This run uses the ASAP7 PDK with modified .lib files. The gates' delay, capacitance and power values were changed, so the results differ from those of the original ASAP7. The other PDK files (.lef, .gds, wire RC) are unchanged.

--- config.mk ---
export PLATFORM = asap7
export DESIGN_NAME = wb_gpio_irq
export DESIGN_NICKNAME = d
export VERILOG_FILES = /design/src/rtl/wb_gpio_irq_pkg.sv /design/src/rtl/gpio_in_filter.sv /design/src/rtl/wb_gpio_irq.sv
export SDC_FILE = /design/constraint.sdc
export NUM_CORES = 1
export LEC_CHECK = 0
export BUFFER_PORTS_ARGS = -buffer_cell BUFx2_ASAP7_75t_R
export CAP_MARGIN = 5
export CORE_MARGIN = 2
export CORE_UTILIZATION = 35
export CORNER = WC
export DETAILED_ROUTE_END_ITERATION = 12
export PLACE_DENSITY = 0.5
export SYNTH_ARGS = -nofsm -noshare
export SYNTH_HDL_FRONTEND = slang
export SYNTH_SLANG_ARGS = --single-unit
export WC_NLDM_LIB_FILES = /design/modified/asap7sc7p5t_AO_RVT_SS_nldm_211120.lib /design/modified/asap7sc7p5t_INVBUF_RVT_SS_nldm_220122.lib /design/modified/asap7sc7p5t_OA_RVT_SS_nldm_211120.lib /design/modified/asap7sc7p5t_SIMPLE_RVT_SS_nldm_211120.lib /design/modified/asap7sc7p5t_SEQ_RVT_SS_nldm_220123.lib
--- constraint.sdc ---
# times in ps, capacitances in fF
create_clock -name clk -period 1600 [get_ports clk]
set_clock_uncertainty 15 [all_clocks]
set_input_delay 160 -clock clk [delete_from_list [all_inputs] [get_ports clk]]
set_output_delay 160 -clock clk [all_outputs]
set_load 10 [all_outputs]
--- src/rtl/wb_gpio_irq_pkg.sv ---
// Shared definitions for the wb_gpio_irq Wishbone GPIO peripheral:
// register word addresses and the bus handshake state type.
package wb_gpio_irq_pkg;

    localparam logic [2:0] ADDR_GPIO       = 3'd0;
    localparam logic [2:0] ADDR_OUT_MASK   = 3'd1;
    localparam logic [2:0] ADDR_INT_EN     = 3'd2;
    localparam logic [2:0] ADDR_INT_EDGE   = 3'd3;
    localparam logic [2:0] ADDR_INT_STATUS = 3'd4;

    typedef enum logic {
        BUS_IDLE = 1'b0,
        BUS_ACK  = 1'b1
    } bus_state_t;

endpackage

--- src/rtl/gpio_in_filter.sv ---
// Input conditioning for wb_gpio_irq: a SYNC_STAGES-deep synchroniser per bit,
// optionally followed by a per-bit debounce counter when GPIO_DEBOUNCE_EN is
// defined. Without the macro, in_f is the synchroniser output.
module gpio_in_filter #(
    parameter int GPIO_WIDTH    = 32,
    parameter int SYNC_STAGES   = 2,
    parameter int DEBOUNCE_LOG2 = 4
) (
    input  logic                  clk,
    input  logic                  rst,
    input  logic [GPIO_WIDTH-1:0] gpio_in,
    output logic [GPIO_WIDTH-1:0] in_f
);

    logic [GPIO_WIDTH-1:0] sync_q [SYNC_STAGES];
    logic [GPIO_WIDTH-1:0] sync_out;

    // Shift the asynchronous inputs through the synchroniser chain
    // NOTE: sequential state uses non-blocking assignments so every stage
    // samples the previous stage's pre-edge value, forming a real shift chain.
    always_ff @(posedge clk) begin
        if (!rst) begin
            for (int i = 0; i < SYNC_STAGES; i++) sync_q[i] <= '0;
        end else begin
            sync_q[0] <= gpio_in;
            for (int i = 1; i < SYNC_STAGES; i++) sync_q[i] <= sync_q[i-1];
        end
    end

    assign sync_out = sync_q[SYNC_STAGES-1];

`ifdef GPIO_DEBOUNCE_EN
    logic [DEBOUNCE_LOG2-1:0] cnt_q [GPIO_WIDTH];

    // Accept a new level only after 2^DEBOUNCE_LOG2 consecutive mismatching cycles
    always_ff @(posedge clk) begin
        if (!rst) begin
            in_f <= '0;
            for (int n = 0; n < GPIO_WIDTH; n++) cnt_q[n] <= '0;
        end else begin
            for (int n = 0; n < GPIO_WIDTH; n++) begin
                if (sync_out[n] == in_f[n]) begin
                    cnt_q[n] <= '0;
                end else if (&cnt_q[n]) begin
                    in_f[n]  <= sync_out[n];
                    cnt_q[n] <= '0;
                end else begin
                    cnt_q[n] <= cnt_q[n] + 1'b1;
                end
            end
        end
    end
`else
    // Without debounce the filter is a pure synchroniser; DEBOUNCE_LOG2 only
    // sizes the counters of the debounced build.
    if (DEBOUNCE_LOG2 >= 0) begin : g_no_debounce
        assign in_f = sync_out;
    end
`endif

endmodule

--- src/rtl/wb_gpio_irq.sv ---
// wb_gpio_irq: Wishbone slave GPIO with masked output writes, synchronised
// (optionally debounced, macro GPIO_DEBOUNCE_EN) inputs and per-bit
// edge-triggered interrupts with write-1-to-clear status.
// Register bits at and above GPIO_WIDTH read 0 and ignore writes.
module wb_gpio_irq
    import wb_gpio_irq_pkg::*;
#(
    parameter int GPIO_WIDTH    = 32,
    parameter int SYNC_STAGES   = 2,
    parameter int DEBOUNCE_LOG2 = 4
) (
    input  logic                  clk,
    input  logic                  rst,
    input  logic                  wbs_we_i,
    input  logic                  wbs_cyc_i,
    input  logic                  wbs_stb_i,
    input  logic [31:0]           wbs_adr_i,
    input  logic [31:0]           wbs_dat_i,
    output logic [31:0]           wbs_dat_o,
    output logic                  wbs_ack_o,
    output logic                  wbs_int_o,
    input  logic [GPIO_WIDTH-1:0] gpio_in,
    output logic [GPIO_WIDTH-1:0] gpio_out
);

    bus_state_t            state;
    logic [GPIO_WIDTH-1:0] in_f;
    logic [GPIO_WIDTH-1:0] in_prev;
    logic [GPIO_WIDTH-1:0] out_mask;
    logic [GPIO_WIDTH-1:0] int_en;
    logic [GPIO_WIDTH-1:0] int_edge;
    logic [GPIO_WIDTH-1:0] int_status;

    logic                  access;
    logic                  mapped;
    logic                  wr;
    logic [2:0]            reg_sel;
    logic [GPIO_WIDTH-1:0] wdat;
    logic [GPIO_WIDTH-1:0] rise;
    logic [GPIO_WIDTH-1:0] fall;
    logic [GPIO_WIDTH-1:0] edge_set;
    logic [GPIO_WIDTH-1:0] w1c;
    logic [31:0]           rdata;

    gpio_in_filter #(
        .GPIO_WIDTH   (GPIO_WIDTH),
        .SYNC_STAGES  (SYNC_STAGES),
        .DEBOUNCE_LOG2(DEBOUNCE_LOG2)
    ) u_in_filter (
        .clk    (clk),
        .rst    (rst),
        .gpio_in(gpio_in),
        .in_f   (in_f)
    );

    // A new access is only recognised from IDLE, so a held strobe is acked
    // once every two cycles.
    assign access  = (state == BUS_IDLE) && wbs_cyc_i && wbs_stb_i;
    assign mapped  = (wbs_adr_i[31:3] == '0);
    assign reg_sel = wbs_adr_i[2:0];
    assign wr      = access && wbs_we_i && mapped;
    assign wdat    = wbs_dat_i[GPIO_WIDTH-1:0];

    // Edge detection on the filtered input; INT_EDGE bit 1 selects rising.
    assign rise     = in_f & ~in_prev;
    assign fall     = ~in_f & in_prev;
    assign edge_set = (rise & int_edge) | (fall & ~int_edge);
    assign w1c      = (wr && (reg_sel == ADDR_INT_STATUS)) ? wdat : '0;

    // Read data mux, zero-extended to the bus width; unmapped reads return 0
    // NOTE: rdata gets a default before the case so no path leaves it
    // unassigned, which would otherwise infer a latch.
    always_comb begin
        rdata = '0;
        if (mapped) begin
            case (reg_sel)
                ADDR_GPIO:       rdata[GPIO_WIDTH-1:0] = in_f;
                ADDR_OUT_MASK:   rdata[GPIO_WIDTH-1:0] = out_mask;
                ADDR_INT_EN:     rdata[GPIO_WIDTH-1:0] = int_en;
                ADDR_INT_EDGE:   rdata[GPIO_WIDTH-1:0] = int_edge;
                ADDR_INT_STATUS: rdata[GPIO_WIDTH-1:0] = int_status;
                default:         rdata = '0;
            endcase
        end
    end

    // Bus handshake FSM: IDLE -> ACK -> IDLE with registered ack and read data
    always_ff @(posedge clk) begin
        if (!rst) begin
            state     <= BUS_IDLE;
            wbs_ack_o <= 1'b0;
            wbs_dat_o <= '0;
        end else begin
            case (state)
                BUS_IDLE: begin
                    if (access) begin
                        state     <= BUS_ACK;
                        wbs_ack_o <= 1'b1;
                        wbs_dat_o <= rdata;
                    end
                end
                BUS_ACK: begin
                    state     <= BUS_IDLE;
                    wbs_ack_o <= 1'b0;
                end
                default: begin
                    state     <= BUS_IDLE;
                    wbs_ack_o <= 1'b0;
                end
            endcase
        end
    end

    // Register writes, interrupt status and the registered interrupt line
    always_ff @(posedge clk) begin
        if (!rst) begin
            gpio_out   <= '0;
            out_mask   <= '1;
            int_en     <= '0;
            int_edge   <= '1;
            int_status <= '0;
            in_prev    <= '0;
            wbs_int_o  <= 1'b0;
        end else begin
            in_prev    <= in_f;
            // Set is OR-ed in after the clear so a new edge wins over W1C.
            int_status <= (int_status & ~w1c) | edge_set;
            wbs_int_o  <= |(int_status & int_en);
            if (wr) begin
                case (reg_sel)
                    ADDR_GPIO:     gpio_out <= (gpio_out & ~out_mask) | (wdat & out_mask);
                    ADDR_OUT_MASK: out_mask <= wdat;
                    ADDR_INT_EN:   int_en   <= wdat;
                    ADDR_INT_EDGE: int_edge <= wdat;
                    default:       ;
                endcase
            end
        end
    end

endmodule
--- asap7_excerpts/config.mk ---
# Some lines of asap7/config.mk
# A value set with ?= is a default, which the design's own settings replace.
export DONT_USE_CELLS          = *x1p*_ASAP7* *xp*_ASAP7*
export DONT_USE_CELLS          += SDF* ICG*
export IO_PLACER_H             ?= M4
export IO_PLACER_V             ?= M5
export PLACE_DENSITY ?= 0.60
export MIN_ROUTING_LAYER       ?= M2
export MIN_CLK_ROUTING_LAYER   ?= M4
export MAX_ROUTING_LAYER       ?= M7
--- asap7_excerpts/tech.lef ---
# Some lines of asap7/lef/asap7_tech_1x_201209.lef
LAYER M2
  TYPE ROUTING ;
  DIRECTION HORIZONTAL ;
  WIDTH 0.018 ;
  PITCH 0.045 0.036 ;
END M2
LAYER M3
  TYPE ROUTING ;
  DIRECTION VERTICAL ;
  PITCH 0.036 ;
  WIDTH 0.018 ;
END M3
LAYER M4
  TYPE ROUTING ;
  DIRECTION HORIZONTAL ;
  PITCH 0.048 ;
  WIDTH 0.024 ;
END M4
LAYER M5
  TYPE ROUTING ;
  DIRECTION VERTICAL ;
  PITCH 0.048 ;
  WIDTH 0.024 ;
END M5
LAYER M6
  TYPE ROUTING ;
  DIRECTION HORIZONTAL ;
  PITCH 0.064 ;
  WIDTH 0.032 ;
END M6
LAYER M7
  TYPE ROUTING ;
  DIRECTION VERTICAL ;
  PITCH 0.064 ;
  WIDTH 0.032 ;
  TYPE ROUTING ;
  DIRECTION VERTICAL ;
END M7
# Some lines of asap7/lef/asap7sc7p5t_28_R_1x_220121a.lef
SITE asap7sc7p5t
  CLASS CORE ;
  SIZE 0.054 BY 0.270 ;
END asap7sc7p5t
--- asap7_excerpts/setRC.tcl ---
# Some lines of asap7/setRC.tcl
# Resistance in kohm and capacitance in fF, per um of wire. Final timing uses extracted values instead.
set_layer_rc -layer M2 -resistance 4.62311E-02 -capacitance 1.84542E-01
set_layer_rc -layer M3 -resistance 3.63251E-02 -capacitance 1.53955E-01
set_layer_rc -layer M4 -resistance 2.03083E-02 -capacitance 1.89434E-01
set_layer_rc -layer M5 -resistance 1.93005E-02 -capacitance 1.71593E-01
set_layer_rc -layer M6 -resistance 1.18619E-02 -capacitance 1.76146E-01
set_layer_rc -layer M7 -resistance 1.25311E-02 -capacitance 1.47030E-01
set_wire_rc -signal -resistance 3.23151E-02 -capacitance 1.73323E-01
set_wire_rc -clock -resistance 5.13971E-02 -capacitance 1.44549E-01
--- asap7_excerpts/modified/cells.lib ---
/* Modified .lib (not the original ASAP7 values) */
/* An excerpt, not the whole library; the values are the modified ones that the flow read. It holds,
   for a selection of cell families, the type with the most instances after synthesis (run 1). Some
   cells of the worst setup path after layout (run 1) are included. Some of that path's arcs have
   their delay table, with only the index points near the path's slews and loads. The other tables
   are samples, cut to their first index points. Units and nominal conditions, the same in each
   file, are given once. Everything else is left out. */
/* /design/modified/asap7sc7p5t_AO_RVT_SS_nldm_211120.lib (modified) */
library (asap7sc7p5t_AO_RVT_SS_nldm_211120) {
  delay_model : table_lookup;
  capacitive_load_unit (1,ff);
  leakage_power_unit : "1pW";
  time_unit : "1ps";
  voltage_unit : "1V";
  nom_voltage : 0.63;
  lu_table_template (delay_template_7x7_x1) {
    variable_1 : input_net_transition;
    variable_2 : total_output_net_capacitance;
  }
  power_lut_template (power_template_7x7_x1) {
    variable_1 : input_transition_time;
    variable_2 : total_output_net_capacitance;
  }
  cell (AO21x1_ASAP7_75t_R) {
    area : 0.08748;
    leakage_power () {
      value : 1483.88;
    }
    pin (Y) {
      direction : output;
      function : "(A1 * A2) + (B)";
      timing () {
        related_pin : "A1";
        timing_sense : positive_unate;
        timing_type : combinational;
        cell_rise (delay_template_7x7_x1) {
          index_1 ("5, 10, 20");
          index_2 ("0.72, 1.44");
          values ( \
            "40.2299, 48.7905", \
            "42.2885, 50.8543", \
            "46.2703, 54.7801" \
          );
        }
      }
      internal_power () {
        related_pin : "B";
        when : "(!A1 * !A2)";
        rise_power (power_template_7x7_x1) {
          index_1 ("5, 10, 20");
          index_2 ("0.72, 1.44");
          values ( \
            "0.104861, 0.108301", \
            "0.101823, 0.105396", \
            "0.0962384, 0.0993999" \
          );
        }
      }
    }
    pin (A1) {
      direction : input;
      capacitance : 0.442475;
    }
    pin (A2) {
      direction : input;
      capacitance : 0.454297;
    }
    pin (B) {
      direction : input;
      capacitance : 0.455061;
    }
  }
}
/* /design/modified/asap7sc7p5t_INVBUF_RVT_SS_nldm_220122.lib (modified) */
library (asap7sc7p5t_INVBUF_RVT_SS_nldm_211120) {
  lu_table_template (delay_template_7x7_x1) {
    variable_1 : input_net_transition;
    variable_2 : total_output_net_capacitance;
  }
  cell (BUFx2_ASAP7_75t_R) {
    area : 0.0729;
    leakage_power () {
      value : 2640.26;
    }
    pin (Y) {
      direction : output;
      function : "A";
      timing () {
        related_pin : "A";
        timing_sense : positive_unate;
        timing_type : combinational;
        cell_rise (delay_template_7x7_x1) {
          index_1 ("5, 10");
          index_2 ("1.44, 2.88");
          values ( \
            "42.4684, 51.6864", \
            "45.7693, 55.0285" \
          );
        }
      }
    }
    pin (A) {
      direction : input;
      capacitance : 0.49637;
    }
  }
  cell (BUFx3_ASAP7_75t_R) {
    area : 0.08748;
    pin (Y) {
      direction : output;
      function : "A";
      timing () {
        related_pin : "A";
        timing_sense : positive_unate;
        timing_type : combinational;
        cell_rise (delay_template_7x7_x1) {
          index_1 ("20, 40, 80");
          index_2 ("2.88, 5.76, 11.52, 23.04, 46.08");
          values ( \
            "53.7262, 65.3751, 87.3837, 130.555, 216.428", \
            "65.4685, 77.0651, 99.058, 142.288, 228.184", \
            "82.6208, 94.5238, 116.685, 159.76, 245.629" \
          );
        }
        cell_fall (delay_template_7x7_x1) {
          index_1 ("160, 320");
          index_2 ("11.52, 23.04, 46.08");
          values ( \
            "143.56, 177, 241.846", \
            "177.767, 211.711, 276.55" \
          );
        }
      }
    }
    pin (A) {
      direction : input;
      capacitance : 0.575953;
    }
  }
  cell (INVx1_ASAP7_75t_R) {
    area : 0.04374;
    leakage_power () {
      value : 1188.03;
    }
    pin (Y) {
      direction : output;
      function : "!A";
      timing () {
        related_pin : "A";
        timing_sense : negative_unate;
        timing_type : combinational;
        cell_fall (delay_template_7x7_x1) {
          index_1 ("160, 320");
          index_2 ("0.72, 1.44");
          values ( \
            "37.0428, 49.5729", \
            "49.5815, 67.2349" \
          );
        }
      }
    }
    pin (A) {
      direction : input;
      capacitance : 0.509314;
    }
  }
}
/* /design/modified/asap7sc7p5t_OA_RVT_SS_nldm_211120.lib (modified) */
library (asap7sc7p5t_OA_RVT_SS_nldm_211120) {
  lu_table_template (delay_template_7x7_x1) {
    variable_1 : input_net_transition;
    variable_2 : total_output_net_capacitance;
  }
  cell (OA21x2_ASAP7_75t_R) {
    area : 0.10206;
    leakage_power () {
      value : 4317.53;
    }
    pin (Y) {
      direction : output;
      function : "(A1 * B) + (A2 * B)";
      timing () {
        related_pin : "A2";
        timing_sense : positive_unate;
        timing_type : combinational;
        cell_fall (delay_template_7x7_x1) {
          index_1 ("10, 20, 40, 80, 160, 320");
          index_2 ("1.44, 2.88");
          values ( \
            "36.7613, 41.9496", \
            "39.4423, 44.6355", \
            "45.5202, 50.6874", \
            "55.6929, 61.0542", \
            "69.1206, 74.8122", \
            "86.8666, 93.1496" \
          );
        }
      }
    }
    pin (A1) {
      direction : input;
      capacitance : 0.548915;
    }
    pin (A2) {
      direction : input;
      capacitance : 0.580929;
    }
    pin (B) {
      direction : input;
      capacitance : 0.568821;
    }
  }
}
/* /design/modified/asap7sc7p5t_SIMPLE_RVT_SS_nldm_211120.lib (modified) */
library (asap7sc7p5t_SIMPLE_RVT_SS_nldm_211120) {
  lu_table_template (delay_template_7x7_x1) {
    variable_1 : input_net_transition;
    variable_2 : total_output_net_capacitance;
  }
  power_lut_template (power_template_7x7_x1) {
    variable_1 : input_transition_time;
    variable_2 : total_output_net_capacitance;
  }
  cell (AND2x2_ASAP7_75t_R) {
    area : 0.08748;
    leakage_power () {
      value : 4110.4;
    }
    pin (Y) {
      direction : output;
      function : "(A * B)";
      timing () {
        related_pin : "A";
        timing_sense : positive_unate;
        timing_type : combinational;
        cell_rise (delay_template_7x7_x1) {
          index_1 ("5, 10");
          index_2 ("1.44, 2.88, 5.76");
          values ( \
            "32.8647, 39.4544, 51.0609", \
            "34.5208, 41.1073, 52.7219" \
          );
        }
      }
    }
    pin (A) {
      direction : input;
      capacitance : 0.52357;
    }
    pin (B) {
      direction : input;
      capacitance : 0.573754;
    }
  }
  cell (NAND2x1_ASAP7_75t_R) {
    area : 0.08748;
    leakage_power () {
      value : 1397.26;
    }
    pin (Y) {
      direction : output;
      function : "(!A) + (!B)";
      timing () {
        related_pin : "A";
        timing_sense : negative_unate;
        timing_type : combinational;
        cell_rise (delay_template_7x7_x1) {
          index_1 ("5, 10");
          index_2 ("0.72, 1.44, 2.88");
          values ( \
            "17.0587, 22.4678, 33.058", \
            "18.9325, 24.388, 35.0222" \
          );
        }
      }
      internal_power () {
        related_pin : "B";
        rise_power (power_template_7x7_x1) {
          index_1 ("5, 10");
          index_2 ("0.72, 1.44");
          values ( \
            "0.153286, 0.15808", \
            "0.14699, 0.152994" \
          );
        }
      }
    }
    pin (A) {
      direction : input;
      capacitance : 0.795413;
    }
    pin (B) {
      direction : input;
      capacitance : 0.795022;
    }
  }
  cell (NOR2x1_ASAP7_75t_R) {
    area : 0.08748;
    leakage_power () {
      value : 1257.85;
    }
    pin (Y) {
      direction : output;
      function : "(!A * !B)";
      timing () {
        related_pin : "A";
        timing_sense : negative_unate;
        timing_type : combinational;
        cell_rise (delay_template_7x7_x1) {
          index_1 ("5, 10, 20");
          index_2 ("0.72, 1.44, 2.88");
          values ( \
            "15.3392, 20.4543, 30.5729", \
            "17.1345, 22.2875, 32.4477", \
            "20.2424, 25.434, 35.6559" \
          );
        }
      }
    }
    pin (A) {
      direction : input;
      capacitance : 0.977813;
    }
    pin (B) {
      direction : input;
      capacitance : 0.99388;
    }
  }
  cell (OR2x2_ASAP7_75t_R) {
    area : 0.08748;
    leakage_power () {
      value : 1968.6;
    }
    pin (Y) {
      direction : output;
      function : "(A) + (B)";
      timing () {
        related_pin : "A";
        timing_sense : positive_unate;
        timing_type : combinational;
        cell_fall (delay_template_7x7_x1) {
          index_1 ("40, 80");
          index_2 ("1.44, 2.88");
          values ( \
            "75.7246, 84.6236", \
            "89.0978, 98.4847" \
          );
        }
      }
    }
    pin (A) {
      direction : input;
      capacitance : 0.449382;
    }
    pin (B) {
      direction : input;
      capacitance : 0.46248;
    }
  }
  cell (OR5x1_ASAP7_75t_R) {
    area : 0.11664;
    pin (Y) {
      direction : output;
      function : "(A) + (B) + (C) + (D) + (E)";
      timing () {
        related_pin : "E";
        timing_sense : positive_unate;
        timing_type : combinational;
        cell_fall (delay_template_7x7_x1) {
          index_1 ("20, 40");
          index_2 ("2.88, 5.76, 11.52");
          values ( \
            "157.27, 188.172, 241.043", \
            "162.587, 193.451, 246.351" \
          );
        }
      }
    }
    pin (A) {
      direction : input;
      capacitance : 0.458905;
    }
    pin (B) {
      direction : input;
      capacitance : 0.413002;
    }
    pin (C) {
      direction : input;
      capacitance : 0.411534;
    }
    pin (D) {
      direction : input;
      capacitance : 0.41275;
    }
    pin (E) {
      direction : input;
      capacitance : 0.448086;
    }
  }
}
/* /design/modified/asap7sc7p5t_SEQ_RVT_SS_nldm_220123.lib (modified) */
library (asap7sc7p5t_SEQ_RVT_SS_nldm_220123) {
  lu_table_template (delay_template_7x7) {
    variable_1 : input_net_transition;
    variable_2 : total_output_net_capacitance;
  }
  power_lut_template (passive_power_template_7x1) {
    variable_1 : input_transition_time;
  }
  cell (DFFHQNx1_ASAP7_75t_R) {
    area : 0.2916;
    leakage_power () {
      value : 2896.38;
    }
    pin (QN) {
      direction : output;
      function : "IQN";
      timing () {
        related_pin : "CLK";
        timing_sense : non_unate;
        timing_type : rising_edge;
        cell_rise (delay_template_7x7) {
          index_1 ("5, 10, 20");
          index_2 ("0.72, 1.44");
          values ( \
            "66.1378, 73.4733", \
            "67.8725, 75.203", \
            "71.4055, 78.7313" \
          );
        }
      }
    }
    pin (CLK) {
      direction : input;
      capacitance : 0.37071;
      internal_power () {
        when : "(!D * !QN)";
        fall_power (passive_power_template_7x1) {
          index_1 ("5, 10, 20");
          values ( \
            "0.428737, 0.426739, 0.422847" \
          );
        }
      }
    }
    pin (D) {
      direction : input;
      capacitance : 0.435523;
    }
    ff (IQN,IQNN) {
      clocked_on : "CLK";
      next_state : "!D";
    }
  }
}
(results with the modified .lib)
* Word level (Yosys, flattened, before mapping) *
Memories as Yosys holds them, arrays and structs flattened.
Cells that the tools add are included.

storage, ports and cells
  register bits after elaboration = 227
  RAM bits = 64
  input bits = 101
  memories kept = 1

cells by class
  equal/unequal tests = 5
  mux-type cells = 11
  bitwise logic cells = 19
  reductions and logical operators = 13

memory list
  name                depth  width  read ports  clocked after memory_dff  wr ports  line                  RTL
  u_in_filter.sync_q  2      32     2           0                         2         gpio_in_filter.sv:15  logic [GPIO_WIDTH-1:0] sync_q [SYNC_STAGES];

operators by type and width
  cell                  count
  $and A32 B32 Y32      8
  $not A32 Y32          5
  $pmux W32 S5          1
  $mux W32              4
  $or A32 B32 Y32       3
  $reduce_or A32 Y1     1
  $logic_not A29 Y1     1
  $reduce_and A2 Y1     5
  $eq A3 B2 Y1 const B  2
  $logic_and A1 B1 Y1   5
  $mux W1               4
  $pmux W1 S2           2
  $eq A3 B1 Y1 const B  1
  $eq A3 B3 Y1 const B  1
  $logic_not A3 Y1      1
  $ne A2 B2 Y1 const B  1
  $or A1 B1 Y1          2
  $not A1 Y1            1

* Longest topological paths before layout *
Gate-level depths: netlist (run 1).

  depth after elaboration = 10
  gate-level depth with buffers = 8
  gate-level depth less buffers = 5

* Modules after synthesis *
A second synthesis (run 1) with hierarchy kept.

unflattened totals
  cells, all modules = 1429
  area total of the unflattened synthesis = 189.161 um2

by module, submodules not included
  module          times used  cells an instance  area each (um2)  seq. area each (um2)
  wb_gpio_irq     1           1198               156.181          66.193
  gpio_in_filter  1           231                32.980           18.662

* Worst setup path after synthesis (run 1) *
Ideal clock, no wire load.

  path type = input-to-reg
  start point = input wbs_adr_i[17]
  end point = register int_en[10]
  arrival time = 816.1 ps
  slack = 740.9 ps
  cell stages on the path = 7
  path through = OR4x1 > OR5x1 > OR5x1 > BUFx2 > BUFx2 > NAND2x1 > OA211x2

on the way
  cells in the longest elaborated chain, start to end = 3

ends and longest elaborated chain
  element                      line                RTL
  start: declaration           wb_gpio_irq.sv:17   input logic [31:0] wbs_adr_i,
  $logic_not A29 Y1            wb_gpio_irq.sv:59   assign mapped = (wbs_adr_i[31:3] == '0);
  $logic_and A1 B1 Y1          wb_gpio_irq.sv:61   assign wr = access && wbs_we_i && mapped;
  $reduce_and A2 Y1 (no line)  -
  end signal: assignment       wb_gpio_irq.sv:133  ADDR_INT_EN: int_en <= wdat;
  end: declaration             wb_gpio_irq.sv:30   logic [GPIO_WIDTH-1:0] int_en;

Every way passes these cells.
A chain may end at the register's enable or synchronous reset.

* Worst setup path after layout (run 1) *
  start point = input wbs_adr_i[2]
  end point = register int_status[7]

on the way
  cells in the longest elaborated chain, start to end = 6

ends and longest elaborated chain
  element                 line                RTL
  $eq A3 B3 Y1            wb_gpio_irq.sv:68   assign w1c = (wr && (reg_sel == ADDR_INT_STATUS)) ? wdat : '0;
  $logic_and A1 B1 Y1     wb_gpio_irq.sv:68
  $mux W32                wb_gpio_irq.sv:68
  $not A32 Y32            wb_gpio_irq.sv:127  int_status <= (int_status & ~w1c) | edge_set;
  $and A32 B32 Y32        wb_gpio_irq.sv:127
  $or A32 B32 Y32         wb_gpio_irq.sv:127
  end signal: assignment  wb_gpio_irq.sv:127
  end: declaration        wb_gpio_irq.sv:32   logic [GPIO_WIDTH-1:0] int_status;

Every way passes these cells.

* Cells and area after synthesis (run 1), for the excerpt's cell types *
cells by type
  library cell      count  total area (um2)
  DFFHQNx1          291    84.856
  INVx1             167    7.305
  AO21x1            129    11.285
  NAND2x1           101    8.835
  NOR2x1            96     8.398
  BUFx2             76     5.540
  OR2x2             68     5.949
  AND2x2            67     5.861
  OA21x2            66     6.736
  BUFx3             13     1.137
  OR5x1             8      0.933
  other types (10)  291    34.977
  total             1373   181.813

* Worst setup path after layout (run 1), arc by arc *
With extracted wires. A load is pins plus wire; the timer also models wire resistance, so a delay can differ from the table's value at that load.

launch
  path type = input-to-reg
  arrival at the input port = 160.0 ps

arcs
  library cell  pins     transitions   wire delay to the input (ps)  input slew (ps)  fanout  output load (fF)  cell delay (ps)  arrival at the output (ps)
  BUFx2         A to Y   rise to rise  0.1                           0.2              1       0.85              35.5             195.6
  BUFx3         A to Y   rise to rise  0.1                           21.8             8       6.07              67.1             262.7
  BUFx3         A to Y   rise to rise  1.4                           62.2             32      24.46             152.9            417.0
  INVx1         A to Y   rise to fall  4.0                           226.1            1       0.57              39.1             460.1
  OR2x2         A to Y   fall to fall  0.0                           49.0             2       1.12              76.7             536.8
  OR5x1         E to Y   fall to fall  0.1                           27.8             10      7.82              208.3            745.2
  BUFx3         A to Y   fall to fall  0.7                           175.1            23      21.40             170.3            916.2
  OA21x2        A2 to Y  fall to fall  10.9                          156.9            1       0.66              65.5             992.5
  OA21x2        A2 to Y  fall to fall  0.1                           19.1             1       0.50              35.8             1028.4

end of the path
  arrival time = 1028.4 ps
  data required time = 1801.5 ps
  slack = 773.1 ps

(results with the modified .lib)
==> results by group, run 1 <==
Status
  • Run status: complete, no violations

Flow run
  • Maximum Capacitance Violations: 0

Yosys
  • Portion of the post-synthesis area used by sequential elements: 0.467
  • Synthesized instance count: ~1,400
  • Yosys warning total: 1
  • Simple-gate area share of the yosys netlist: 0.221
  • Proportion of netlist area held by the largest area contributor: 0.467
  • Synthesized area: between 150 and 200 um2
  • Mean post-synth cell area: 0.132 um2
  • Main combinational cell family by area after synthesis: compound AO/OA/AOI/OAI gates
  • Cell accounting for the most synthesized area: DFFHQNx1_ASAP7_75t_R
  • Synth area leaders: DFFHQNx1_ASAP7_75t_R, AO21x1_ASAP7_75t_R, NAND2x1_ASAP7_75t_R
  • Fraction of the mapped netlist area in compound gates: 0.233
  • Count of distinct cell types in the synthesized netlist: 21
  • Adder-cell share of the synthesized area: 0
  • Post-synthesis xor/xnor area fraction: 0
  • Synth Register Bits: 291
  • Synth Net Count: ~1,500

Power
  • Maximum resistive drop on vdd: around 0.63 mV
  • Relative contribution of sequential cells to total power: 0.547
  • Comb pwr share: 0.092
  • Proportion of power drawn by the clock network: 0.361
  • Switching fraction of total power: 0.234
  • Internal power of the cells: around 0.23 mW
  • Net Sw Power: 0.0713 mW
  • Leakage component of the power: approximately 3600 nW
  • Pwr/cell area: around 1500 nW/um2

GRT
  • First-pass GRT wire length: between 6 and 7 mm
  • Number of global-route vias before repair: ~11,000
  • Total track usage: 0.0731
  • GR Overflow Total: 0
  • Pin count of the biggest net entering global routing: 53

STA
  • Post-route fraction of the period consumed by the critical path: 0.517
  • Setup repair after global routing missed its margin: no
  • Final Hold Violating Endpoints: 0
  • Setup Total Neg Slack: 0 ps
  • Slew @ Worst Pin: about 270 ps
  • Count of final setup violators: 0
  • Max-slew headroom at the worst pin: 0.158
  • Period minus WS final: roughly 830 ps
  • Maximum achievable frequency: approximately 1.2 GHz
  • Worst Setup Slack, final: 773 ps
  • Final slew viol count: 0
  • Worst hold margin: roughly 11 ps

Hold path
  • Hold Path Stages: 3
  • Worst hold-check path type: in -> reg

Cells and area
  • Total area of sequential cells: approximately 85 um2
  • Number of antenna diodes: 0
  • Fraction of final layout cells with drive strength greater than 1: 0.380
  • Most common cell after layout, fill and taps aside: DFFHQNx1_ASAP7_75t_R
  • Most used cells in the layout excluding fill and tap cells: DFFHQNx1_ASAP7_75t_R, BUFx2_ASAP7_75t_R, INVx1_ASAP7_75t_R, AO21x1_ASAP7_75t_R, NAND2x1_ASAP7_75t_R
  • Filler cells: 2,545
  • Net count of the finished layout: roughly 1,700
  • Final core utilization: 0.409
  • Relative area change from synthesis to final layout: 14.6%
  • Total area of multi-input combinational cells: 82.7 um2

Worst setup path
  • Top Family by Delay on Critical Path: buffers and inverters
  • Most frequent cell on the critical path: BUFx3_ASAP7_75t_R
  • Ordered cell list for the critical path: BUFx2, BUFx3, BUFx3, INVx1, OR2x2, OR5x1, BUFx3, OA21x2, OA21x2
  • Critical path endpoint category: flop
  • Count of buffering cells on the critical path with inverters included: 5
  • Required arrival time at the worst endpoint: 1802 ps
  • Cell count along the critical path: 9
  • CP peak stage delay: around 210 ps
  • Crit path max-delay cell type: OR5x1_ASAP7_75t_R
  • Sort of element at the start of the critical path: input port
  • Data arrival at the endpoint of the critical path: 1028 ps
  • Maximum fanout along the worst path: 32
  • Worst reg-to-reg path cell count: 6
  • Class of the most critical setup path: in -> reg

CTS
  • Clk Tree Root Cell: BUFx8_ASAP7_75t_R
  • Cts bufs inserted: 18
  • Post-CTS Setup Bufs: 0
  • TritonCTS clock tree: done
  • Sink Count: 291
  • Hold buffers post-CTS: 70
  • H-tree depth reported by CTS: 1
  • Maximum clock path buffer count: 3
  • # resized after CTS: 0
  • Post-CTS clock slew at the launch and capture registers of the worst setup and hold paths: between 30 and 40 ps
  • Clock insertion delay at the later pin of the skew report: between 200 and 250 ps

Floorplan
  • Total die area: slightly above 700 um2
  • Horiz. Die Dim: around 27 um
  • Core box area: 509 um2
  • Chip Height: approximately 27 um
  • Boundary pin count: between 150 and 200
  • Site Rows: between 80 and 90
  • Initial Utilization: 0.357

Placement
  • Post-DP HPWL: 3.16 mm
  • Routability Congestion: about 0.55
  • Port Buf Inserts: ~170
  • Dpl ws: between 500 and 600 ps

Routing
  • Violation count after the first detailed-route iteration: 289
  • Post-detailed-route count of antenna-violating nets: 0
  • Number of search-and-repair iterations in the first detailed-routing pass: 4
  • Wire length after detailed routing: ~4.5 mm
  • Detail-routed via count per cell: 7.14
  • Mean routed wirelength per cell: around 2.6 um
  • DRC violations left: 0
  • Total via count in the routed design: 12,524
[worst reg2reg max path, stage by stage, from the launching register on]
cell	delay (ps)
DFFHQNx1_ASAP7_75t_R	93
NAND3x1_ASAP7_75t_R	37
OR3x1_ASAP7_75t_R	96
OR5x1_ASAP7_75t_R	153
BUFx3_ASAP7_75t_R	133
OR2x2_ASAP7_75t_R	131
AO21x1_ASAP7_75t_R	59
[stage by stage]
stage          area (um2)  total power [mW]  instances
3_3_place_gp          195             0.199       1638
4_1_cts               207             0.307       1740
6_report              208             0.304       1755
5_1_grt               208             0.313       1755
3_5_place_dp          195             0.199       1638
2_1_floorplan         182             0.191       1373
[power groups by stage]
stage	combinational (mW)	clock, mW	sequential, mW
floorplan	0.0186	0	0.173
global placement	0.0260	0	0.173
detailed placement	0.0259	0	0.173
CTS	0.0281	0.112	0.166
global route	0.0297	0.117	0.166
finish	0.0281	0.110	0.166
[synthesized netlist by cell type]
cell type and count:
OA222x2_ASAP7_75t_R 31, OA211x2_ASAP7_75t_R 32, AND2x2_ASAP7_75t_R 67, OA22x2_ASAP7_75t_R 31, OR4x1_ASAP7_75t_R 10, OAI22x1_ASAP7_75t_R 48, OAI21x1_ASAP7_75t_R 32, INVx1_ASAP7_75t_R 167
NOR2x1_ASAP7_75t_R 96, BUFx3_ASAP7_75t_R 13, OA21x2_ASAP7_75t_R 66, AND3x1_ASAP7_75t_R 66, DFFHQNx1_ASAP7_75t_R 291, OR3x1_ASAP7_75t_R 38, AO21x1_ASAP7_75t_R 129, BUFx6f_ASAP7_75t_R 2
NAND2x1_ASAP7_75t_R 101, NAND3x1_ASAP7_75t_R 1, OR2x2_ASAP7_75t_R 68, BUFx2_ASAP7_75t_R 76, OR5x1_ASAP7_75t_R 8
[registers in the layout (all words and copies together) (netlist names)]
name and flops:
wbs_dat_o 32, wbs_int_o 1, u_in_filter.sync_q 64, state 1, int_en 32, wbs_ack_o 1, out_mask 32, gpio_out 32
int_status 32, in_prev 32, int_edge 32
[routing by layer]
layer  track usage  wire, um  part of all wire  vias to the layer above
M4          0.0177       266             0.059                      128
M5          0.0157       151             0.033                        0
M3           0.146      2150              0.47                      481
M6               0         0                 0                        0
M7               0         0                 0                        -
M2           0.176      1980              0.43                     6914
M1               -         -                 -                     5001
[layout make-up]
cell class,count,area share
Tap cell,166,0.0232
Timing Repair Buffer,275,0.101
Clock inverter,8,0.00532
Clock buffer,24,0.0309
Multi-Input combinational cell,824,0.397
Inverter,167,0.0353
Sequential cell,291,0.407
[cells by family (layout without fill, tap and decap cells)]
group / Yosys count / in the layout
AO/OA/AOI/OAI: 369 / 369
buffers and inverters: 258 / 474
flip-flops: 291 / 291
AND/OR/NAND/NOR: 455 / 455
[final timing paths]
check                                          startpoint  slack (ps)                        end
worst max-delay path                         wbs_adr_i[2]         773              int_status[7]
worst min-delay path                          gpio_in[17]          11  u_in_filter.sync_q[0][17]
worst min register to register  u_in_filter.sync_q[0][25]          40  u_in_filter.sync_q[0][57]
worst max register to register                      state         869                out_mask[9]
Power figures use the tool's default switching activity.
==> run 2: changes to the inputs <==
Clock period 1600 ps to 854 ps, I/O delays scaled along.
(results with the modified .lib)
==> results by group, run 2 (same netlist as run 1, synthesis figures left out) <==
Status
  • Run status: complete, no violations

CTS
  • Maximum clock path buffer count: 3
  • Post-CTS clock slew at the launch and capture registers of the worst setup and hold paths: a little under 40 ps
  • # resized after CTS: 0
  • Clock insertion delay at the later pin of the skew report: 237 ps
  • Clk Tree Root Cell: BUFx8_ASAP7_75t_R
  • TritonCTS clock tree: done
  • Cts bufs inserted: 18
  • Sink Count: 291
  • H-tree depth reported by CTS: 1

Worst setup path
  • Count of buffering cells on the critical path with inverters included: 1
  • CP peak stage delay: about 160 ps
  • Beginning of the critical path: state
  • Reg-to-reg slack, setup: ~140 ps
  • Cell count along the critical path: 6
  • FF-to-FF Start: state
  • Worst reg-to-reg path cell count: 6
  • Data arrival at the endpoint of the critical path: slightly above 900 ps
  • Class of the most critical setup path: reg -> reg
  • Top Family by Delay on Critical Path: simple AND/OR/NAND/NOR gates
  • Required arrival time at the worst endpoint: approximately 1100 ps
  • Critical path endpoint category: flop
  • Sort of element at the start of the critical path: flop
  • Maximum fanout along the worst path: 34
  • Crit Reg-Reg Endpoint: out_mask[16]
  • Crit path max-delay cell type: OR5x1_ASAP7_75t_R
  • Ordered cell list for the critical path: NAND3x1, OR3x1, OR5x1, BUFx6f, OR2x2, AO21x1

Cells and area
  • Net count of the finished layout: around 1,800
  • Most used cells in the layout excluding fill and tap cells: BUFx2_ASAP7_75t_R, DFFHQNx1_ASAP7_75t_R, INVx1_ASAP7_75t_R, AO21x1_ASAP7_75t_R, NAND2x1_ASAP7_75t_R
  • Fraction of final layout cells with drive strength greater than 1: 0.418
  • Relative area change from synthesis to final layout: 18.8%
  • Number of antenna diodes: 0
  • Register name with the most flops: u_in_filter.sync_q
  • Final core utilization: 0.424
  • Most common cell after layout, fill and taps aside: BUFx2_ASAP7_75t_R
  • Max reg flops: 64

Flow run
  • Maximum Capacitance Violations: 0

GRT
  • Number of global-route vias before repair: between 10,000 and 15,000
  • GR Overflow Total: 0
  • Total track usage: 0.0764
  • First-pass GRT wire length: between 7 and 8 mm
  • Pin count of the biggest net entering global routing: 61

STA
  • Final Hold Violating Endpoints: 0
  • Setup repair after global routing missed its margin: no
  • Period minus WS final: between 700 and 800 ps
  • Worst hold margin: 4.35 ps
  • Max-slew headroom at the worst pin: 0.122
  • Post-route fraction of the period consumed by the critical path: 0.835
  • Count of final setup violators: 0
  • Slew @ Worst Pin: between 200 and 300 ps
  • Final slew viol count: 0
  • Maximum achievable frequency: 1.40 GHz

Floorplan
  • Horiz. Die Dim: 26.8 um
  • Chip Height: around 27 um
  • Site Rows: 83
  • Initial Utilization: 0.357
  • Total die area: about 720 um2
  • Core box area: 509 um2
  • Boundary pin count: roughly 170

Hold path
  • Hold worst-path end: int_status[12]
  • Worst hold-check path type: in -> reg
  • Hold Path Stages: 5
  • Hold path startpoint: wbs_dat_i[12]

Routing
  • M2 WL: slightly above 2 mm
  • Total via count in the routed design: 13,001
  • DRC violations left: 0
  • Wire length after detailed routing: 4.71 mm
  • Number of search-and-repair iterations in the first detailed-routing pass: 4
  • Post-detailed-route count of antenna-violating nets: 0
  • WL M4: 283 um
  • Top metal layer carrying routed signals: M5
  • Amount of wire on M3 after detailed routing: between 2 and 2.5 mm
  • Mean routed wirelength per cell: 2.53 um
  • Detail-routed via count per cell: ~7.0
  • Violation count after the first detailed-route iteration: around 270

Power
  • Leakage component of the power: ~3800 nW
  • Maximum resistive drop on vdd: ~1.1 mV
  • Pwr/cell area: 2630 nW/um2

Placement
  • Post-DP HPWL: approximately 3.2 mm
  • Routability Congestion: between 0.5 and 0.6
  • Port Buf Inserts: roughly 170
[run 2: power breakdown]
group | switching, mW | internal, mW | total [mW]
Combinational | 0.0266 | 0.0259 | 0.0554
Sequential | 0.00538 | 0.305 | 0.311
Clock | 0.0995 | 0.101 | 0.201
[run 2: worst reg2reg max path, delay by kind of cell (launching register included)]
family	cells	stage delay, ps
AO/OA/AOI/OAI	1	56
flip-flops	1	92
AND/OR/NAND/NOR	4	416
buffers and inverters	1	116
[run 2: how the worst max path moves through the flow]
stage          slack [ps]            to
5_1_grt               125  out_mask[18]
6_report              141  out_mask[16]
4_1_cts               148  out_mask[15]
3_5_place_dp          -32  out_mask[16]
2_1_floorplan          70    int_en[10]
3_3_place_gp          -29  out_mask[13]
[run 2: per-layer routing]
layer | global-route usage | up-vias
M7 | 0 | -
M6 | 0 | 0
M5 | 0.0167 | 0
M4 | 0.0183 | 138
M3 | 0.152 | 536
M2 | 0.184 | 7116
M1 | - | 5211
[run 2: cell type report]
cell class	instances	area [um2]
Inverter	167	7.36
Timing Repair Buffer	381	29.5
Clock inverter	3	0.219
Fill cell	2598	293
Sequential cell	291	84.9
Multi-Input combinational cell	824	82.7
Tap cell	166	4.84
Clock buffer	27	6.58
[run 2: repair_timing]
item / 4_1_cts / 5_1_grt
setup buffers: 0 / 0
hold buffers: 179 / 0
endpoints found under the hold margin: 218 / 0
[run 2: stage by stage]
step | total power, mW | std cells | instance area (um2) | setup slack [ps] | setup TNS, ps
floorplan | 0.355 | 1373 | 182 | 69.5 | 0
global placement | 0.370 | 1650 | 196 | -28.8 | -1106
detailed placement | 0.370 | 1650 | 196 | -31.7 | -1254
CTS | 0.572 | 1859 | 216 | 148 | 0
global route | 0.584 | 1859 | 216 | 125 | 0
finish | 0.567 | 1859 | 216 | 141 | 0
==> run 3: changes to the inputs <==
Settings changed: ABC_AREA from default to 1.
Clock period 854 ps to 720 ps, I/O delays scaled along.
(results with the modified .lib)
==> results by group, run 3 <==
Status
  • Run status: complete, no violations

Power
  • Pwr/cell area: between 2000 and 3000 nW/um2
  • Leakage component of the power: just over 4000 nW
  • Switching fraction of total power: 0.248
  • Proportion of power drawn by the clock network: 0.354
  • Maximum resistive drop on vdd: between 1 and 1.5 mV
  • Relative contribution of sequential cells to total power: 0.531
  • Net Sw Power: ~0.17 mW
  • Total Power Consumption: approximately 0.7 mW
  • Comb pwr share: 0.115
  • Internal power of the cells: 0.518 mW

Routing
  • Mean routed wirelength per cell: 2.26 um
  • Violation count after the first detailed-route iteration: between 200 and 250
  • Total via count in the routed design: 15,049
  • Detail-routed via count per cell: ~6.6
  • Wire length after detailed routing: 5.19 mm
  • DRC violations left: 0
  • Post-detailed-route count of antenna-violating nets: 0
  • Number of search-and-repair iterations in the first detailed-routing pass: 4

Floorplan
  • Boundary pin count: roughly 170
  • Site Rows: between 90 and 100
  • Total die area: roughly 830 um2
  • Initial Utilization: 0.353
  • Chip Height: roughly 29 um
  • Core box area: a little over 600 um2
  • Horiz. Die Dim: 28.7 um

Worst setup path
  • Class of the most critical setup path: reg -> reg
  • Ordered cell list for the critical path: AND3x1, NAND2x1, NOR3x2, BUFx3, NAND3x1, OAI21x1, BUFx2, NOR2x1, BUFx2
  • Required arrival time at the worst endpoint: slightly above 900 ps
  • Most frequent cell on the critical path: BUFx2_ASAP7_75t_R
  • Reg-to-reg slack, setup: between 50 and 60 ps
  • Beginning of the critical path: state
  • CP peak stage delay: between 150 and 200 ps
  • Data arrival at the endpoint of the critical path: between 800 and 900 ps
  • Sort of element at the start of the critical path: flop
  • Critical path endpoint category: flop
  • Worst reg-to-reg path cell count: 9
  • Last element of the critical path: gpio_out[31]
  • Crit Reg-Reg Endpoint: gpio_out[31]
  • Crit path max-delay cell type: BUFx3_ASAP7_75t_R
  • FF-to-FF Start: state
  • Maximum fanout along the worst path: 19

Yosys
  • Async set-or-reset flop fraction in the synthesized netlist: 0
  • Proportion of netlist area held by the largest area contributor: 0.396
  • Top flip-flop cell by instance count after synthesis: DFFHQNx1_ASAP7_75t_R
  • Mean post-synth cell area: 0.124 um2
  • Top post-synthesis cells by count: INVx1_ASAP7_75t_R, DFFHQNx1_ASAP7_75t_R, NAND2x1_ASAP7_75t_R, OAI21x1_ASAP7_75t_R, NOR2x1_ASAP7_75t_R
  • Synthesized area: 214 um2
  • Yosys warning total: 1
  • Synthesized instance count: about 1,700
  • Synth Register Bits: 291
  • Cell accounting for the most synthesized area: DFFHQNx1_ASAP7_75t_R
  • Synth area leaders: DFFHQNx1_ASAP7_75t_R, NAND2x1_ASAP7_75t_R, OAI21x1_ASAP7_75t_R
  • Count of distinct cell types in the synthesized netlist: 25
  • Portion of the post-synthesis area used by sequential elements: 0.396
  • Synth Net Count: around 1,800
  • Most repeated cell in the gate-level netlist after synthesis: INVx1_ASAP7_75t_R

GRT
  • Pin count of the biggest net entering global routing: 53
  • Total track usage: 0.0752
  • First-pass GRT wire length: 7.99 mm
  • Number of global-route vias before repair: approximately 14,000
  • GR Overflow Total: 0

Hold path
  • Worst hold-check path type: in -> reg
  • Hold path startpoint: wbs_dat_i[1]

STA
  • Final slew viol count: 0
  • Setup Total Neg Slack: 0 ps
  • Slew @ Worst Pin: between 200 and 300 ps
  • Setup repair after global routing missed its margin: no
  • Period minus WS final: 666 ps
  • Max-slew headroom at the worst pin: 0.157
  • Maximum achievable frequency: between 1.5 and 2 GHz
  • Count of final setup violators: 0
  • Final Hold Violating Endpoints: 0
  • Worst Setup Slack, final: around 54 ps
  • Post-route fraction of the period consumed by the critical path: 0.925
  • Worst hold margin: around 6 ps

CTS
  • Clk Tree Root Cell: BUFx8_ASAP7_75t_R
  • Post-CTS clock slew at the launch and capture registers of the worst setup and hold paths: roughly 40 ps
  • Sink Count: ~290
  • TritonCTS clock tree: done
  • Hold buffers post-CTS: between 200 and 250
  • Cts bufs inserted: 18
  • Clock insertion delay at the later pin of the skew report: 236 ps
  • H-tree depth reported by CTS: 1
  • Post-CTS Setup Bufs: 0
  • Maximum clock path buffer count: 3

Placement
  • Dpl ws: about 77 ps
  • DP Area: around 230 um2
  • Port Buf Inserts: approximately 170
  • Cell Count Post-Placement: roughly 2,000
  • Post-DP HPWL: ~3.5 mm
  • Routability Congestion: approximately 0.54

Cells and area
  • Most common cell after layout, fill and taps aside: BUFx2_ASAP7_75t_R
  • Fraction of final layout cells with drive strength greater than 1: 0.261
  • Filler cells: 3,178
  • Relative area change from synthesis to final layout: 18.7%
  • Register name with the most flops: u_in_filter.sync_q
  • Non-filler cells in the finished layout: 2,297
  • Number of antenna diodes: 0
  • Final core utilization: 0.420
  • Max reg flops: between 60 and 70
  • Net count of the finished layout: ~2,200
  • Most used cells in the layout excluding fill and tap cells: BUFx2_ASAP7_75t_R, INVx1_ASAP7_75t_R, DFFHQNx1_ASAP7_75t_R, NAND2x1_ASAP7_75t_R, OAI21x1_ASAP7_75t_R
  • Total non-filler cell area in the finished layout: ~250 um2

Flow run
  • Maximum Capacitance Violations: 0
[run 3: cell types whose count changed in the layout (fill, tap and decap cells not counted), sizes merged, moves of 20 or more]
| cell | before | now |
|---|---|---|
| AOI21 | 0 | 32 |
| NOR3 | 0 | 20 |
| AND3 | 66 | 4 |
| OR2 | 68 | 0 |
| OA222 | 31 | 0 |
| OA211 | 32 | 1 |
| AO21 | 129 | 2 |
| NAND3 | 1 | 99 |
| NAND2 | 101 | 285 |
| INV | 170 | 370 |
| OAI21 | 32 | 207 |
| NOR2 | 96 | 181 |
| BUF | 408 | 474 |
| AND2 | 67 | 3 |
[run 3: per-layer routing]
metal | global-route usage | part of all wire | routed length, um | vias to the layer above
M1 | - | - | - | 6068
M2 | 0.181 | 0.43 | 2240 | 8273
M3 | 0.153 | 0.47 | 2470 | 574
M4 | 0.0172 | 0.064 | 333 | 134
M5 | 0.0135 | 0.030 | 156 | 0
M6 | 0 | 0 | 0 | 0
M7 | 0 | 0 | 0 | -
[run 3: final cells by class]
class / count / area (um2) / area share
inverter: 366 / 16.3 / 0.0640
multi-input combinational: 980 / 106 / 0.418
tap: 182 / 5.31 / 0.0209
clock buffer: 26 / 6.77 / 0.0266
clock inverter: 4 / 0.292 / 0.00115
sequential: 291 / 84.9 / 0.334
timing repair buffer: 448 / 34.6 / 0.136
[run 3: critical path: cells and delay by family (launching register included)]
family	cells	cell delay, ps
buffers and inverters	3	258
AND/OR/NAND/NOR	5	244
flip-flops	1	87
AO/OA/AOI/OAI	1	24
[run 3: cell families after synthesis]
group / share of synthesized area
buf+inv: 0.108
simple gates: 0.298
flops: 0.396
compound gates: 0.198
[run 3: worst min path at each step]
stage | to | slack [ps] | cells after the start
floorplan | u_in_filter.sync_q[0][32] | 56 | 1
global placement | u_in_filter.sync_q[0][35] | 56 | 1
detailed placement | u_in_filter.sync_q[0][38] | 57 | 1
CTS | int_en[19] | 0.07 | 5
global route | u_in_filter.sync_q[0][10] | 0.1 | 6
finish | gpio_out[1] | 6 | 5
[run 3: power groups by stage]
stage	Clock [mW]	Combinational [mW]	Sequential, mW
2_1_floorplan	0	0.0471	0.382
3_3_place_gp	0	0.0658	0.383
3_5_place_dp	0	0.0661	0.383
4_1_cts	0.250	0.0805	0.368
5_1_grt	0.262	0.0848	0.368
6_report	0.246	0.0799	0.368
